==> src/rtl/spi_pkg.sv <==
// Shared definitions for the SPI transfer sequencer.
//   state_t    : sequencer FSM states (IDLE, SETUP, XFER, HOLD, GAP)
//   MAX_BITS   : longest supported word
//   LEN_W      : width of the bit_len field
//   clamp_len(): maps a raw bit_len onto the usable range 1..MAX_BITS
package spi_pkg;

    localparam int MAX_BITS = 32;
    localparam int LEN_W    = 6;

    typedef enum logic [2:0] {
        IDLE  = 3'd0,
        SETUP = 3'd1,
        XFER  = 3'd2,
        HOLD  = 3'd3,
        GAP   = 3'd4
    } state_t;

    // A length of 0, or anything beyond MAX_BITS, means a full-width word.
    function automatic logic [LEN_W-1:0] clamp_len(input logic [LEN_W-1:0] len);
        logic [LEN_W-1:0] res;
        if ((len == 6'd0) || (len > LEN_W'(MAX_BITS))) begin
            res = LEN_W'(MAX_BITS);
        end else begin
            res = len;
        end
        return res;
    endfunction

endpackage

==> src/rtl/spi_sclk_edge_gen.sv <==
// SCLK generator for the SPI sequencer.
// While en is high a half-period counter runs; every HALF_DIV clk cycles it
// raises tick. On a tick SCLK toggles unless park is high, in which case the
// tick only marks time and SCLK stays at its idle level.
// lead/trail are combinational and high in the cycle whose closing clk edge
// toggles SCLK, so the caller can act on exactly that edge.
// Ports:
//   clk, rst_n : clock, async active-low reset
//   en         : run the half-period counter (SCLK parked at cpol when low)
//   park       : count the half period but suppress the toggle
//   cpol       : SCLK idle level
//   sclk       : registered SCLK
//   tick       : end of a half period
//   lead/trail : this tick toggles SCLK away from / back to cpol
module spi_sclk_edge_gen #(
    parameter int HALF_DIV = 25
) (
    input  logic clk,
    input  logic rst_n,
    input  logic en,
    input  logic park,
    input  logic cpol,
    output logic sclk,
    output logic tick,
    output logic lead,
    output logic trail
);

    localparam int HCW = (HALF_DIV > 1) ? $clog2(HALF_DIV) : 1;
    localparam logic [HCW-1:0] HC_LAST = HCW'(HALF_DIV - 1);

    logic [HCW-1:0] hcnt_r;
    logic           sclk_r;

    // Half-period end and edge classification from current SCLK level.
    always_comb begin
        tick  = en && (hcnt_r == HC_LAST);
        lead  = tick && !park && (sclk_r == cpol);
        trail = tick && !park && (sclk_r != cpol);
    end

    // Half-period counter; restarts whenever the generator is disabled.
    always_ff @(posedge clk or negedge rst_n) begin
        if (!rst_n) begin
            hcnt_r <= '0;
        end else if (!en || tick) begin
            hcnt_r <= '0;
        end else begin
            hcnt_r <= hcnt_r + HCW'(1);
        end
    end

    // SCLK register: idle level when disabled, toggles on unparked ticks.
    always_ff @(posedge clk or negedge rst_n) begin
        if (!rst_n) begin
            sclk_r <= 1'b0;
        end else if (!en) begin
            sclk_r <= cpol;
        end else if (tick && !park) begin
            sclk_r <= ~sclk_r;
        end else begin
            sclk_r <= sclk_r;
        end
    end

    assign sclk = sclk_r;

endmodule

==> src/rtl/spi_xfer_sequencer.sv <==
// SPI master single-word transfer sequencer.
// Accepts a request in IDLE, drops CS_n, waits CS_SETUP cycles, runs 2N SCLK
// half-periods plus one resting half-period, holds CS_n for CS_HOLD cycles,
// then raises CS_n with a done pulse and the received word, and keeps busy
// high for a further CS_IDLE cycles.
// Ports:
//   clk, rst_n        : clock, async active-low reset
//   start             : request, level-sampled in IDLE
//   cpol, cpha        : SPI mode, latched at accept
//   bit_len           : word length (0 or >32 means 32), latched at accept
//   tx_data           : word to send, right-aligned, MSB first
//   busy              : accept through end of the CS idle gap
//   done              : one-cycle completion pulse
//   rx_data           : received word, right-aligned, zero-extended
//   SCLK, MOSI, CS_n  : registered SPI pins
//   MISO              : SPI data in
module spi_xfer_sequencer
    import spi_pkg::*;
#(
    parameter int HALF_DIV = 25,
    parameter int CS_SETUP = 2,
    parameter int CS_HOLD  = 2,
    parameter int CS_IDLE  = 2
) (
    input  logic                clk,
    input  logic                rst_n,
    input  logic                start,
    input  logic                cpol,
    input  logic                cpha,
    input  logic [LEN_W-1:0]    bit_len,
    input  logic [MAX_BITS-1:0] tx_data,
    output logic                busy,
    output logic                done,
    output logic [MAX_BITS-1:0] rx_data,
    output logic                SCLK,
    output logic                MOSI,
    input  logic                MISO,
    output logic                CS_n
);

    localparam int PH_MAX = (CS_SETUP > CS_HOLD) ?
                            ((CS_SETUP > CS_IDLE) ? CS_SETUP : CS_IDLE) :
                            ((CS_HOLD > CS_IDLE) ? CS_HOLD : CS_IDLE);
    localparam int PCW = $clog2(PH_MAX + 1);
    localparam logic [PCW-1:0] SETUP_LAST = PCW'(CS_SETUP - 1);
    localparam logic [PCW-1:0] HOLD_LAST  = PCW'(CS_HOLD - 1);
    localparam logic [PCW-1:0] IDLE_LAST  = PCW'(CS_IDLE - 1);

    state_t                state_r, state_nxt;
    logic [PCW-1:0]        ph_cnt_r;
    logic [6:0]            edge_cnt_r;
    logic                  cpol_r, cpha_r;
    logic [LEN_W-1:0]      len_r;
    logic [MAX_BITS-1:0]   tx_sh_r, rx_sh_r, rx_data_r;
    logic                  mosi_r, cs_n_r, busy_r, done_r;

    logic                  accept_s, ph_last_s, hold_end_s, gap_end_s;
    logic                  tick_s, lead_s, trail_s, park_s, last_trail_s;
    logic                  adv_s, sample_s, gen_en_s, gen_cpol_s, sclk_s;
    logic [LEN_W-1:0]      len_acc_s;
    logic [6:0]            align_s, two_n_s;
    logic [MAX_BITS-1:0]   tx_align_s;

    // Request decode and left-alignment of the outgoing word at accept.
    always_comb begin
        accept_s   = (state_r == IDLE) && start;
        len_acc_s  = clamp_len(bit_len);
        align_s    = 7'(MAX_BITS) - {1'b0, len_acc_s};
        tx_align_s = tx_data << align_s;
    end

    // End-of-phase detection for the fixed-length CS phases.
    always_comb begin
        ph_last_s = 1'b0;
        case (state_r)
            SETUP:   ph_last_s = (ph_cnt_r == SETUP_LAST);
            HOLD:    ph_last_s = (ph_cnt_r == HOLD_LAST);
            GAP:     ph_last_s = (ph_cnt_r == IDLE_LAST);
            default: ph_last_s = 1'b0;
        endcase
        hold_end_s = (state_r == HOLD) && ph_last_s;
        gap_end_s  = (state_r == GAP) && ph_last_s;
    end

    // Edge bookkeeping: after 2N toggles the next tick is the resting half.
    always_comb begin
        two_n_s      = {len_r, 1'b0};
        park_s       = (edge_cnt_r == two_n_s);
        last_trail_s = (edge_cnt_r == (two_n_s - 7'd1));
        gen_en_s     = (state_r == XFER);
        gen_cpol_s   = (state_r == IDLE) ? cpol : cpol_r;
        adv_s        = cpha_r ? lead_s : (trail_s && !last_trail_s);
        sample_s     = cpha_r ? trail_s : lead_s;
    end

    spi_sclk_edge_gen #(
        .HALF_DIV (HALF_DIV)
    ) u_sclk_gen (
        .clk   (clk),
        .rst_n (rst_n),
        .en    (gen_en_s),
        .park  (park_s),
        .cpol  (gen_cpol_s),
        .sclk  (sclk_s),
        .tick  (tick_s),
        .lead  (lead_s),
        .trail (trail_s)
    );

    // FSM state register.
    always_ff @(posedge clk or negedge rst_n) begin
        if (!rst_n) begin
            state_r <= IDLE;
        end else begin
            state_r <= state_nxt;
        end
    end

    // FSM next-state logic.
    always_comb begin
        state_nxt = state_r;
        case (state_r)
            IDLE: begin
                if (start) state_nxt = SETUP;
                else       state_nxt = IDLE;
            end
            SETUP: begin
                if (ph_last_s) state_nxt = XFER;
                else           state_nxt = SETUP;
            end
            XFER: begin
                if (tick_s && park_s) state_nxt = HOLD;
                else                  state_nxt = XFER;
            end
            HOLD: begin
                if (ph_last_s) state_nxt = GAP;
                else           state_nxt = HOLD;
            end
            GAP: begin
                if (ph_last_s) state_nxt = IDLE;
                else           state_nxt = GAP;
            end
            default: state_nxt = IDLE;
        endcase
    end

    // Phase counter for SETUP/HOLD/GAP, cleared on every state change.
    always_ff @(posedge clk or negedge rst_n) begin
        if (!rst_n) begin
            ph_cnt_r <= '0;
        end else if (state_nxt != state_r) begin
            ph_cnt_r <= '0;
        end else if ((state_r == SETUP) || (state_r == HOLD) || (state_r == GAP)) begin
            ph_cnt_r <= ph_cnt_r + PCW'(1);
        end else begin
            ph_cnt_r <= '0;
        end
    end

    // Half-period tick counter across XFER (2N toggles plus the resting half).
    always_ff @(posedge clk or negedge rst_n) begin
        if (!rst_n) begin
            edge_cnt_r <= 7'd0;
        end else if (state_r != XFER) begin
            edge_cnt_r <= 7'd0;
        end else if (tick_s) begin
            edge_cnt_r <= edge_cnt_r + 7'd1;
        end else begin
            edge_cnt_r <= edge_cnt_r;
        end
    end

    // Transfer configuration captured at accept.
    always_ff @(posedge clk or negedge rst_n) begin
        if (!rst_n) begin
            cpol_r <= 1'b0;
            cpha_r <= 1'b0;
            len_r  <= '0;
        end else if (accept_s) begin
            cpol_r <= cpol;
            cpha_r <= cpha;
            len_r  <= len_acc_s;
        end else begin
            cpol_r <= cpol_r;
            cpha_r <= cpha_r;
            len_r  <= len_r;
        end
    end

    // Transmit shifter. MOSI shows bit N-1 from CS_n fall; with CPHA=0 the
    // next bit sits one below the MSB, with CPHA=1 the first leading edge
    // re-presents the MSB before shifting.
    always_ff @(posedge clk or negedge rst_n) begin
        if (!rst_n) begin
            tx_sh_r <= '0;
            mosi_r  <= 1'b0;
        end else if (accept_s) begin
            tx_sh_r <= tx_align_s;
            mosi_r  <= tx_align_s[MAX_BITS-1];
        end else if (adv_s) begin
            tx_sh_r <= tx_sh_r << 1;
            mosi_r  <= cpha_r ? tx_sh_r[MAX_BITS-1] : tx_sh_r[MAX_BITS-2];
        end else begin
            tx_sh_r <= tx_sh_r;
            mosi_r  <= mosi_r;
        end
    end

    // Receive shifter: LSB-in, so after N samples the first bit sits at N-1.
    always_ff @(posedge clk or negedge rst_n) begin
        if (!rst_n) begin
            rx_sh_r <= '0;
        end else if (accept_s) begin
            rx_sh_r <= '0;
        end else if (sample_s) begin
            rx_sh_r <= {rx_sh_r[MAX_BITS-2:0], MISO};
        end else begin
            rx_sh_r <= rx_sh_r;
        end
    end

    // Chip select, busy, done and result registers.
    always_ff @(posedge clk or negedge rst_n) begin
        if (!rst_n) begin
            cs_n_r    <= 1'b1;
            busy_r    <= 1'b0;
            done_r    <= 1'b0;
            rx_data_r <= '0;
        end else begin
            done_r <= hold_end_s;
            if (accept_s) begin
                cs_n_r <= 1'b0;
            end else if (hold_end_s) begin
                cs_n_r <= 1'b1;
            end else begin
                cs_n_r <= cs_n_r;
            end
            if (accept_s) begin
                busy_r <= 1'b1;
            end else if (gap_end_s) begin
                busy_r <= 1'b0;
            end else begin
                busy_r <= busy_r;
            end
            if (hold_end_s) begin
                rx_data_r <= rx_sh_r;
            end else begin
                rx_data_r <= rx_data_r;
            end
        end
    end

    assign busy    = busy_r;
    assign done    = done_r;
    assign rx_data = rx_data_r;
    assign SCLK    = sclk_s;
    assign MOSI    = mosi_r;
    assign CS_n    = cs_n_r;

endmodule

==> config.mk <==
export PLATFORM = asap7
export DESIGN_NAME = spi_xfer_sequencer
export DESIGN_NICKNAME = d
export VERILOG_FILES = /design/src/rtl/spi_pkg.sv /design/src/rtl/spi_sclk_edge_gen.sv /design/src/rtl/spi_xfer_sequencer.sv
export SDC_FILE = /design/constraint.sdc
export NUM_CORES = 1
export LEC_CHECK = 0
export BUFFER_PORTS_ARGS = -buffer_cell BUFx3_ASAP7_75t_R
export CORE_MARGIN = 0.75
export CORE_UTILIZATION = 55
export CORNER = BC
export DETAILED_ROUTE_END_ITERATION = 7
export HOLD_SLACK_MARGIN = 6.0
export PLACE_DENSITY = 0.8
export SLEW_MARGIN = 20
export SYNTH_ARGS = -nofsm -noshare
export SYNTH_HDL_FRONTEND = slang
export SYNTH_HIERARCHICAL = 1
export SYNTH_MINIMUM_KEEP_SIZE = 0
export SYNTH_SLANG_ARGS = --single-unit
==> constraint.sdc <==
# times in ps, capacitances in fF
create_clock -name clk -period 320 [get_ports clk]
set_clock_uncertainty 15 [all_clocks]
set_input_delay 16 -clock clk [delete_from_list [all_inputs] [get_ports clk]]
set_output_delay 16 -clock clk [all_outputs]
set_load 1 [all_outputs]
==> run metrics, run 1 <==
CTS tree done; sequential element share of the synthesized area 38.8%; WP data required 359 ps; Slew @ Worst Pin 189 ps; ys async rst share 100%; Ports 81; vias per cell 7.33; H-tree Lvls 4; setup slack after layout -0.146 ps; R2R setup slack -0.1 ps; r2r worst-path depth 11; largest net degree at the start of global routing 58; first-pass iteration count of the detailed router 4; leak pwr 0.0784 uW; VDD IR-drop max 6150 uV; Hold EP tx_sh_r[31]; crit path DAT 359 ps; RSZ-0062 raised after global routing no; Hold Path Class input pin to flop; Hold Fails Final Rpt 0; Worst-Skew Late Latency 63 ps; Routed Antenna Nets 0; GRT Overall Usage 11.2%; Final Cycle Share 100%; clock sink count 126; Die ar. 271 um2; hold_sp tx_data[31]; Setup crit end kind flop; synthesized cell area 123 um2; hpwl dp 1730 um; dpl cell area 135 um2; Routed Wire Length 2430 um; total power 2800 uW; root buffer cell BUFx4; failing checks setup timing; Layout Nets 1198; FILL cells 1212; Max-Cap Viols 0; Initial Utilization 55.6%; Iter 0 DRT Violations 298; Diodes inserted 0; WS Path Type flop to flop; Max-slew headroom 41.1%; Post-CTS Setup Bufs 0; Max Slew Vio Count 0; M2 WL 884 um; Fmax achieved 3120 MHz; via count 9357; core area 221 um2; outcome finished with violations; setup violators final 1; Chip Width 16.5 um; routability-driven placement congestion ratio 0.584; PwrDens 19500 nW/um2; hold_ws 7.64 ps; Crit Path Max Fanout 42; routed wl M4 305 um; post-synthesis register bit count 126; Distinct cells, synth 49; CTS Buf Count 17; hold path depth 6; r2r startpoint state_r[1]; CP Launch Type flop; Final Util 64.8%; IO Port Bufs 80; Crit Reg-Reg Endpoint tx_sh_r[26]; Synth Instances 930; M3 wire length 1200 um; first-pass GRT wire length 3950 um; GRT overflow 0; Die Y-Extent 16.5 um; DR WL/cell 1.90 um; Final Instance Area 143 um2; row count 55; Tmin final 320 ps; Avg Inst Size Synth 0.132 um2; Post-route DRC 0; ys flop type DFFASRHQNx1; area grow syn2layout 16.4%; Worst-path clk slew 11 ps; vias in the first global route 8133; layout cell share with drive strength beyond 1 37.9%; buffers from clock root to sink, at most 2; synth warn 33
power breakdown:
part           internal (uW)  switching, uW  total [uW]
clock network            369            264         633
logic                    685            568        1250
registers                779            134         913
total                   1830            965        2800
synth_stat cells, types with 4 or more instances:
library cell / instances / area share, %
NAND2x1: 89 / 6.3
OAI21x1: 10 / 0.95
BUFx2: 53 / 3.1
OA21x2: 97 / 8.0
OA31x2: 5 / 0.89
OR2x2: 28 / 2.0
AO221x1: 15 / 1.8
INVx1: 111 / 3.9
OA211x2: 54 / 5.1
AO32x1: 17 / 1.6
NOR2x1: 20 / 1.4
AO21x1: 51 / 3.6
AND2x2: 28 / 2.0
AND4x1: 6 / 0.50
AND3x1: 70 / 5.0
BUFx6f: 7 / 0.83
OA22x2: 8 / 0.95
AOI21x1: 4 / 0.38
OR4x1: 4 / 0.33
DFFASRHQNx1: 126 / 39
XNOR2x2: 9 / 1.2
OR3x1: 55 / 3.9
AOI22x1: 4 / 0.47
AO22x1: 5 / 0.53
BUFx3: 9 / 0.64
logic make-up after synthesis:
logic type / after synthesis / share of synthesized area, %
AO/OA/AOI/OAI: 289 / 27.1
XOR/XNOR: 13 / 1.73
flip-flops: 126 / 38.8
other: 2 / 0.0711
buffers and inverters: 188 / 9.57
AND/OR/NAND/NOR: 312 / 22.7
layout make-up:
cell class	instances	area [um2]	share of cell area, %
multi-input combinational	614	63.5	44.3
sequential	126	47.8	33.3
timing repair buffer	156	13.3	9.30
tie	126	5.51	3.85
inverter	113	4.99	3.48
clock buffer	21	4.02	2.81
tap	110	3.21	2.24
clock inverter	11	0.977	0.682
flip-flops by register name, summed over array words and instances (netlist names):
name               cells
tx_sh_r               32
rx_sh_r               32
done                   1
ph_cnt_r               2
rx_data               32
u_sclk_gen/sclk        1
CS_n                   1
cpol_r                 1
busy                   1
state_r                3
u_sclk_gen/hcnt_r      5
len_r                  6
cpha_r                 1
edge_cnt_r             7
MOSI                   1
through the flow:
stage,setup TNS (ps),setup WS (ps),cells
floorplan,0,3.01,1054
global placement,0,13.3,1195
detailed placement,0,9.33,1195
CTS,0,4.32,1276
global route,0,2.03,1277
finish,-0.146,-0.146,1277
layer usage:
metal / vias up / part of all wire [%] / track usage, %
M7: - / 0 / 0
M6: 0 / 0 / 0
M5: 0 / 1.8 / 2.18
M4: 45 / 13 / 2.32
M3: 704 / 49 / 22.1
M2: 5052 / 36 / 28.2
M1: 3556 / - / -
cells in the final DEF (no fill, tap or decap), types with 4 or more instances in the layout:
master / synthesis / routed
AO21x1: 51 / 50
NAND2x1: 89 / 89
INVx5: 0 / 5
AO32x1: 17 / 17
DFFASRHQNx1: 126 / 126
XNOR2x2: 9 / 9
OR3x1: 55 / 55
AO221x1: 15 / 14
OA211x2: 54 / 54
AND4x1: 6 / 6
AND3x1: 70 / 70
OA21x2: 97 / 97
OAI21x1: 10 / 10
BUFx6f: 7 / 7
AOI22x1: 4 / 4
OR2x2: 28 / 28
AND2x2: 28 / 28
TIEHIx1: 2 / 126
AO22x1: 5 / 5
NOR2x1: 20 / 20
INVx1: 111 / 110
AOI21x1: 4 / 4
OA31x2: 5 / 5
BUFx3: 9 / 99
BUFx2: 53 / 51
INVx3: 0 / 4
BUFx10: 0 / 16
OA22x2: 8 / 8
critical path, cell delays in order, from the launching register on:
cell	delay [ps]
DFFASRHQNx1	48
INVx1	14
AND3x1	23
NAND2x1	7
OR4x2	41
NOR2x1	12
AND2x2	17
AND2x2	17
AOI221x1	14
BUFx6f	24
OR3x1	33
OA33x2	25
how the worst max path moves through the flow:
| stage | start | to | slack [ps] | cells after the start |
|---|---|---|---|---|
| after CTS | len_r[2] | tx_sh_r[30] | 4 | 9 |
| after global routing | state_r[1] | tx_sh_r[26] | 2 | 11 |
| after global placement | edge_cnt_r[6] | tx_sh_r[30] | 13 | 10 |
| after detailed placement | len_r[2] | tx_sh_r[30] | 9 | 9 |
| after floorplan | state_r[1] | edge_cnt_r[5] | 3 | 13 |
| final | state_r[1] | tx_sh_r[26] | -0.1 | 11 |
repair_timing:
action | in CTS | in global routing
gates resized for setup | 0 | 1
endpoints found under the setup margin | 0 | 2
hold endpoints to repair | 81 | 1
hold buffers | 49 | 1
Power figures use the tool's default switching activity.
==> inputs of run 2 (changes only) <==
--- a/config.mk
+++ b/config.mk
@@ -12,6 +12,7 @@
 export DETAILED_ROUTE_END_ITERATION = 7
 export HOLD_SLACK_MARGIN = 6.0
 export PLACE_DENSITY = 0.8
+export RECOVER_POWER = 50
 export SLEW_MARGIN = 20
 export SYNTH_ARGS = -nofsm -noshare
 export SYNTH_HDL_FRONTEND = slang
==> run 2 against run 1 <==
- the run now ends clean
- global-route usage unchanged
- critical endpoint is now tx_sh_r[22]
- highest routed layer unchanged
- sequential power about the same
- final cell count unchanged
- wire length increased by 0.12%
- sequential share of layout area about the same
- setup slack improved by 14 ps
- non-clock buffer count unchanged
==> run metrics, run 2 (synthesis gave the netlist of run 1 again) <==
Psw 965 uW (about the same); Setup crit end kind flop; Layout Nets 1198 (unchanged); clock sink count 126 (unchanged); first-pass iteration count of the detailed router 4 (unchanged); r2r worst-path depth 11 (unchanged); vias per cell 7.33 (about the same); Initial Utilization 55.6% (unchanged); leak pwr 0.0781 uW (-0.36%); Routed Antenna Nets 0 (unchanged); critical path depth 11 (unchanged); CP Launch Type flop; GRT Overall Usage 11.2% (unchanged); WP buf/inv 2 (unchanged); Iter 0 DRT Violations 290 (-2.7%); Chip Width 16.5 um (unchanged); Worst-path clk slew 13 ps (+2 ps); via count 9362 (+0.053%); RSZ-0062 raised after global routing no; H-tree Lvls 4 (unchanged); hpwl dp 1730 um (unchanged); crit path DAT 338 ps (-20 ps); routability-driven placement congestion ratio 0.584 (unchanged); VDD IR-drop max 6130 uV (-0.28%); commonest non-fill, non-tap cells in the layout DFFASRHQNx1 (126), TIEHIx1 (126), INVx1 (110); CTS Buf Count 17 (unchanged); Worst-Skew Late Latency 63 ps (about the same); vias in the first global route 8133 (unchanged); R2R setup slack 14 ps (+14 ps); Max Slew Vio Count 0 (unchanged); PwrDens 19500 nW/um2 (-0.14%); setup violators final 0 (-1); IO Port Bufs 80 (unchanged); Comb pwr share 44.6% (-0.2 points); multi-input logic area 63.5 um2 (unchanged); Max stage delay on crit path 52 ps (+4 ps); Ports 81 (unchanged); crit path from edge_cnt_r[6]; Crit Reg-Reg Endpoint tx_sh_r[22]; clock power share 22.7% (about the same); Die Y-Extent 16.5 um (unchanged); layout cell share with drive strength beyond 1 37.9% (unchanged); Internal Dissipation 1830 uW (-0.35%); M3 wire length 1200 um (-0.42%); Hold Fails Final Rpt 0 (unchanged); Final Cycle Share 95.7% (-4.3 points); outcome complete, no violations; row count 55 (unchanged); WS Path Type flop to flop; largest net degree at the start of global routing 58 (unchanged); WP data required 352 ps (-6 ps); Routed Wire Length 2440 um (+0.12%); Final Util 64.7% (-0.072 points); Fmax achieved 3260 MHz (+4.5%); Tmin final 306 ps (-13.8 ps); Max-slew headroom 40.8% (-0.24 points); GRT overflow 0 (unchanged); switch share 34.6% (+0.060 points); Hold Path Class input pin to flop; routed wl M4 302 um (-0.98%); CTS tree done; CP dominant cell by count AND2x2; Die ar. 271 um2 (unchanged); Slew @ Worst Pin 189 ps (+0.773 ps); buffers from clock root to sink, at most 2 (unchanged); DR WL/cell 1.91 um (+0.12%); first-pass GRT wire length 3950 um (unchanged); Diodes inserted 0 (unchanged); r2r startpoint edge_cnt_r[6]; top sig layer M5; Fin Setup TNS 0 ps (+0.146 ps); Crit Path Max Fanout 42 (unchanged); FILL cells 1218 (+0.50%); storage element area 47.8 um2 (unchanged); CP delay by family, top simple AND/OR/NAND/NOR gates; share of power burned in registers 32.7% (about the same); core area 221 um2 (unchanged); Max-Cap Viols 0 (unchanged); Crit-path slowest cell DFFASRHQNx1; crit-path cells XNOR2x1, NAND2x1, INVx1, AND5x1, NOR2x1, AND2x2, AND2x2, AOI221x1, BUFx6f, AO221x1, OA22x2; area grow syn2layout 16.3%; crit path to tx_sh_r[22]; M2 WL 892 um (+0.90%); Post-route DRC 0 (unchanged); Post-CTS Setup Bufs 0 (unchanged); root buffer cell BUFx4
[run 2: per-layer routing]
layer / track usage (%) / up-vias
M1: - / 3556
M2: 28.2 / 5059
M3: 22.1 / 692
M4: 2.32 / 55
M5: 2.18 / 0
M6: 0 / 0
M7: 0 / -
[run 2: worst min-delay path by stage]
stage                      startpoint     endpoint  cells past startpoint
final                     tx_data[31]  tx_sh_r[31]                      6
after global routing       tx_data[1]   tx_sh_r[1]                      5
after CTS                  tx_data[2]   tx_sh_r[2]                      5
after detailed placement         cpol       cpol_r                      2
after global placement           cpol       cpol_r                      2
after floorplan                 rst_n         CS_n                      0
[run 2: tightest hold or removal path, delay by kind of cell]
family | cells | cell delay (ps)
AO/OA/AOI/OAI | 4 | 55
buffers and inverters | 2 | 22
[run 2: layout make-up]
type                       instances  area share [%]
multi-input combinational        614            44.4
sequential                       126            33.4
timing repair buffer             156            9.20
tie                              126            3.85
inverter                         113            3.48
clock buffer                      21            2.81
tap                              110            2.24
clock inverter                    11           0.682
[run 2: through the flow]
step / total power [uW] / area (um2) / hold WS (ps) / setup slack, ps / cells
finish: 2790 / 143 / 7.50 / 13.6 / 1277
global route: 2890 / 143 / 6.84 / 2.53 / 1277
floorplan: 1920 / 129 / -24.8 / 3.01 / 1054
CTS: 2800 / 143 / 6.36 / 4.32 / 1276
detailed placement: 2140 / 135 / 16.8 / 9.33 / 1195
global placement: 2130 / 135 / 15.9 / 13.3 / 1195
[run 2: timing repair]
item / 4_1_cts / 5_1_grt
endpoints found under the setup margin: 0 / 2
hold endpoints to repair: 81 / 1
gates resized for setup: 0 / 1
hold buffers: 49 / 1
[run 2: power groups by stage]
stage | clock network, uW | logic, uW | registers [uW]
after floorplan | 0 | 1020 | 907
after global placement | 0 | 1210 | 920
after detailed placement | 0 | 1220 | 923
after CTS | 636 | 1250 | 914
after global routing | 657 | 1300 | 925
final | 633 | 1250 | 913
==> inputs of run 3 (changes only) <==
--- a/config.mk
+++ b/config.mk
@@ -5,6 +5,7 @@
 export SDC_FILE = /design/constraint.sdc
 export NUM_CORES = 1
 export LEC_CHECK = 0
+export ABC_AREA = 1
 export BUFFER_PORTS_ARGS = -buffer_cell BUFx3_ASAP7_75t_R
 export CORE_MARGIN = 0.75
 export CORE_UTILIZATION = 55
==> run 3 against run 2 <==
- synthesized area increased by 7.6%
- register-to-register slack got worse by 6 ps
- combinational power decreased by 9%
- die area increased by 6.9%
- via count increased by 2.1%
- largest cell class unchanged
==> run metrics, run 3 <==
Chip Width 17.0 um (+3.4%); storage element area 47.8 um2 (unchanged); WS Path Type flop to flop; leak pwr 0.0813 uW (+4.2%); GRT overflow 0 (unchanged); total power 2450 uW (-12%); Psw 1090 uW (+13%); switch share 44.6% (+10 points); H-tree Lvls 4 (unchanged); Ports 81 (unchanged); count leader, synth NAND2x1; hpwl dp 1800 um (+4.0%); share of power burned in registers 27.1% (-5.6 points); synthesized cell area 133 um2 (+7.6%); Comb pwr share 46.7% (+2.1 points); setup violators final 0 (unchanged); PwrDens 15600 nW/um2 (-20%); Crit Path Max Fanout 40 (-4.8%); Hold Path Class input pin to flop; first-pass GRT wire length 4100 um (+3.6%); synth warn 33 (unchanged); Max-Cap Viols 0 (unchanged); RSZ-0062 raised after global routing no; most common cell after layout, fill and taps aside NAND2x1; WP data required 356 ps (+4 ps); Routed Antenna Nets 0 (unchanged); Die Y-Extent 17.0 um (+3.4%); Post-route DRC 0 (unchanged); FILL cells 1230 (+0.99%); Worst-Skew Late Latency 66 ps (+3 ps); Routed Wire Length 2470 um (+1.4%); top cell type's share of synthesized area 36.0% (-2.7 points); Setup crit end kind flop; Fmax achieved 3200 MHz (-2.0%); outcome complete, no violations; CTS Buf Count 17 (unchanged); vias per cell 6.59 (-10%); root buffer cell BUFx4; clock power share 26.1% (+3.4 points); row count 57 (+3.6%); IO Port Bufs 80 (unchanged); final std cells w/o fill 1451 (+14%); routability-driven placement congestion ratio 0.584 (-0.12%); setup slack after layout 7.44 ps (-6.19 ps); buffers from clock root to sink, at most 2 (unchanged); post-synthesis register bit count 126 (unchanged); Distinct cells, synth 36 (-27%); Hold Fails Final Rpt 0 (unchanged); Die ar. 290 um2 (+6.9%); Avg Inst Size Synth 0.125 um2 (-5.5%); Fin Setup TNS 0 ps (unchanged); Final Cycle Share 97.7% (+1.9 points); core area 239 um2 (+7.8%); Synth Instances 1059 (+14%); commonest non-fill, non-tap cells in the layout NAND2x1 (152), INVx1 (147), NOR2x1 (140); ys flop type DFFASRHQNx1; area grow syn2layout 18.5%; multi-input logic area 72.1 um2 (+13%); Initial Utilization 55.6% (-0.073 points); Layout Nets 1368 (+14%); Internal Dissipation 1360 uW (-26%); Slew @ Worst Pin 195 ps (+5.61 ps); via count 9559 (+2.1%); vias in the first global route 8704 (+7.0%); DR WL/cell 1.70 um (-11%); Placed Cells incl. Taps 1344 (+12%); CTS tree done; sequential element share of the synthesized area 36.0% (-2.7 points); clock sink count 126 (unchanged); Tmin final 313 ps (+6.19 ps); Max-slew headroom 39.1% (-1.8 points); CP Launch Type flop; ranking of synthesized cells by area DFFASRHQNx1 (36%), NAND2x1 (10%), NOR2x1 (9.2%); Final Util 65.9% (+1.2 points); Worst-path clk slew 13 ps (about the same); pre-CTS setup slack 23.1 ps (+13.8 ps); Synth top cells by count NAND2x1 (152), INVx1 (147), NOR2x1 (140); crit path DAT 348 ps (+10 ps); VDD IR-drop max 6710 uV (+9.5%); largest net degree at the start of global routing 61 (+5.2%); Diodes inserted 0 (unchanged); layout cell share with drive strength beyond 1 20.2% (-18 points); ys async rst share 100% (unchanged); biggest area consumer among synthesized cells DFFASRHQNx1; Max Slew Vio Count 0 (unchanged); GRT Overall Usage 10.8% (-0.32 points); first-pass iteration count of the detailed router 3 (-1); Iter 0 DRT Violations 265 (-8.6%)
==> run 3: cell count changes after synthesis, moves of 17 or more <==
cell and delta:
NOR2x1 +120, AOI21x1 +92, OA21x2 -88, OAI21x1 +74, NAND2x1 +63, OA211x2 -54
AO21x1 +47, OR3x1 -46, INVx1 +36, OR2x2 -25, AND2x2 -18, AO32x1 -17
==> run 3: kinds of logic (layout without fill, tap and decap cells) <==
family / Yosys count / after routing / synth area share, %
other: 2 / 126 / 0.0660
buffers and inverters: 215 / 369 / 9.51
AND/OR/NAND/NOR: 404 / 404 / 28.5
AO/OA/AOI/OAI: 299 / 299 / 24.3
flip-flops: 126 / 126 / 36.0
XOR/XNOR: 13 / 13 / 1.57
==> run 3: area by class of cell <==
cell class / count / share of cell area, %
clock buffers: 18 / 2.19
inverters: 154 / 4.47
repair buffers: 183 / 9.65
multi-input cells: 716 / 45.9
tie cells: 126 / 3.51
clock inverters: 14 / 1.76
flip-flops and latches: 126 / 30.4
well taps: 114 / 2.12
==> run 3: power groups by stage <==
stage / clock (uW) / combinational, uW / sequential [uW]
after global routing: 664 / 1200 / 670
after global placement: 0 / 1080 / 672
after CTS: 640 / 1140 / 665
after floorplan: 0 / 981 / 665
after detailed placement: 0 / 1100 / 673
final: 640 / 1140 / 664
==> run 3: per-layer routing <==
metal | routed length [um] | global-route usage, %
M2 | 959 | 26.8
M7 | 0 | 0
M6 | 0 | 0
M3 | 1250 | 21.8
M5 | 48 | 2.17
M4 | 210 | 2.39
==> run 3: through the flow <==
step	hold slack, ps	cell area, um2
after floorplan	-24.8	138
after global placement	17.4	146
after detailed placement	17.2	146
after CTS	6.09	156
after global routing	6.11	157
final	4.53	157
==> run 3: worst max-delay path, stage by stage, from the launching register on <==
cell and delay (ps):
DFFASRHQNx1 49, AND3x1 30, NOR2x1 10, AO21x1 20
XNOR2x2 21, INVx1 6, AND3x1 21, AO21x1 22
INVx1 9, NAND2x1 12, BUFx6f 25, NAND2x1 14
OAI21x1 12, BUFx2 14
==> run 3: path summary, 6_finish.rpt <==
path                            slack, ps   startpoint     endpoint  depth (start not counted)
worst max-delay path                    7   state_r[2]  tx_sh_r[28]                         13
worst max register to register          7   state_r[2]  tx_sh_r[28]                         13
min in group asynchronous              16        rst_n  rx_data[13]                          6
worst min-delay path                    5  tx_data[20]  tx_sh_r[26]                          9
max in group asynchronous             196        rst_n  rx_sh_r[12]                          7
worst min register to register         24   tx_sh_r[3]   tx_sh_r[3]                          1
==> run 3: what timing repair did <==
action                     4_1_cts  5_1_grt
hold endpoints to repair       128       10
hold buffers                    62       12
setup buffers                    0        1
gates resized for setup          0        1
setup endpoints to repair        0        2
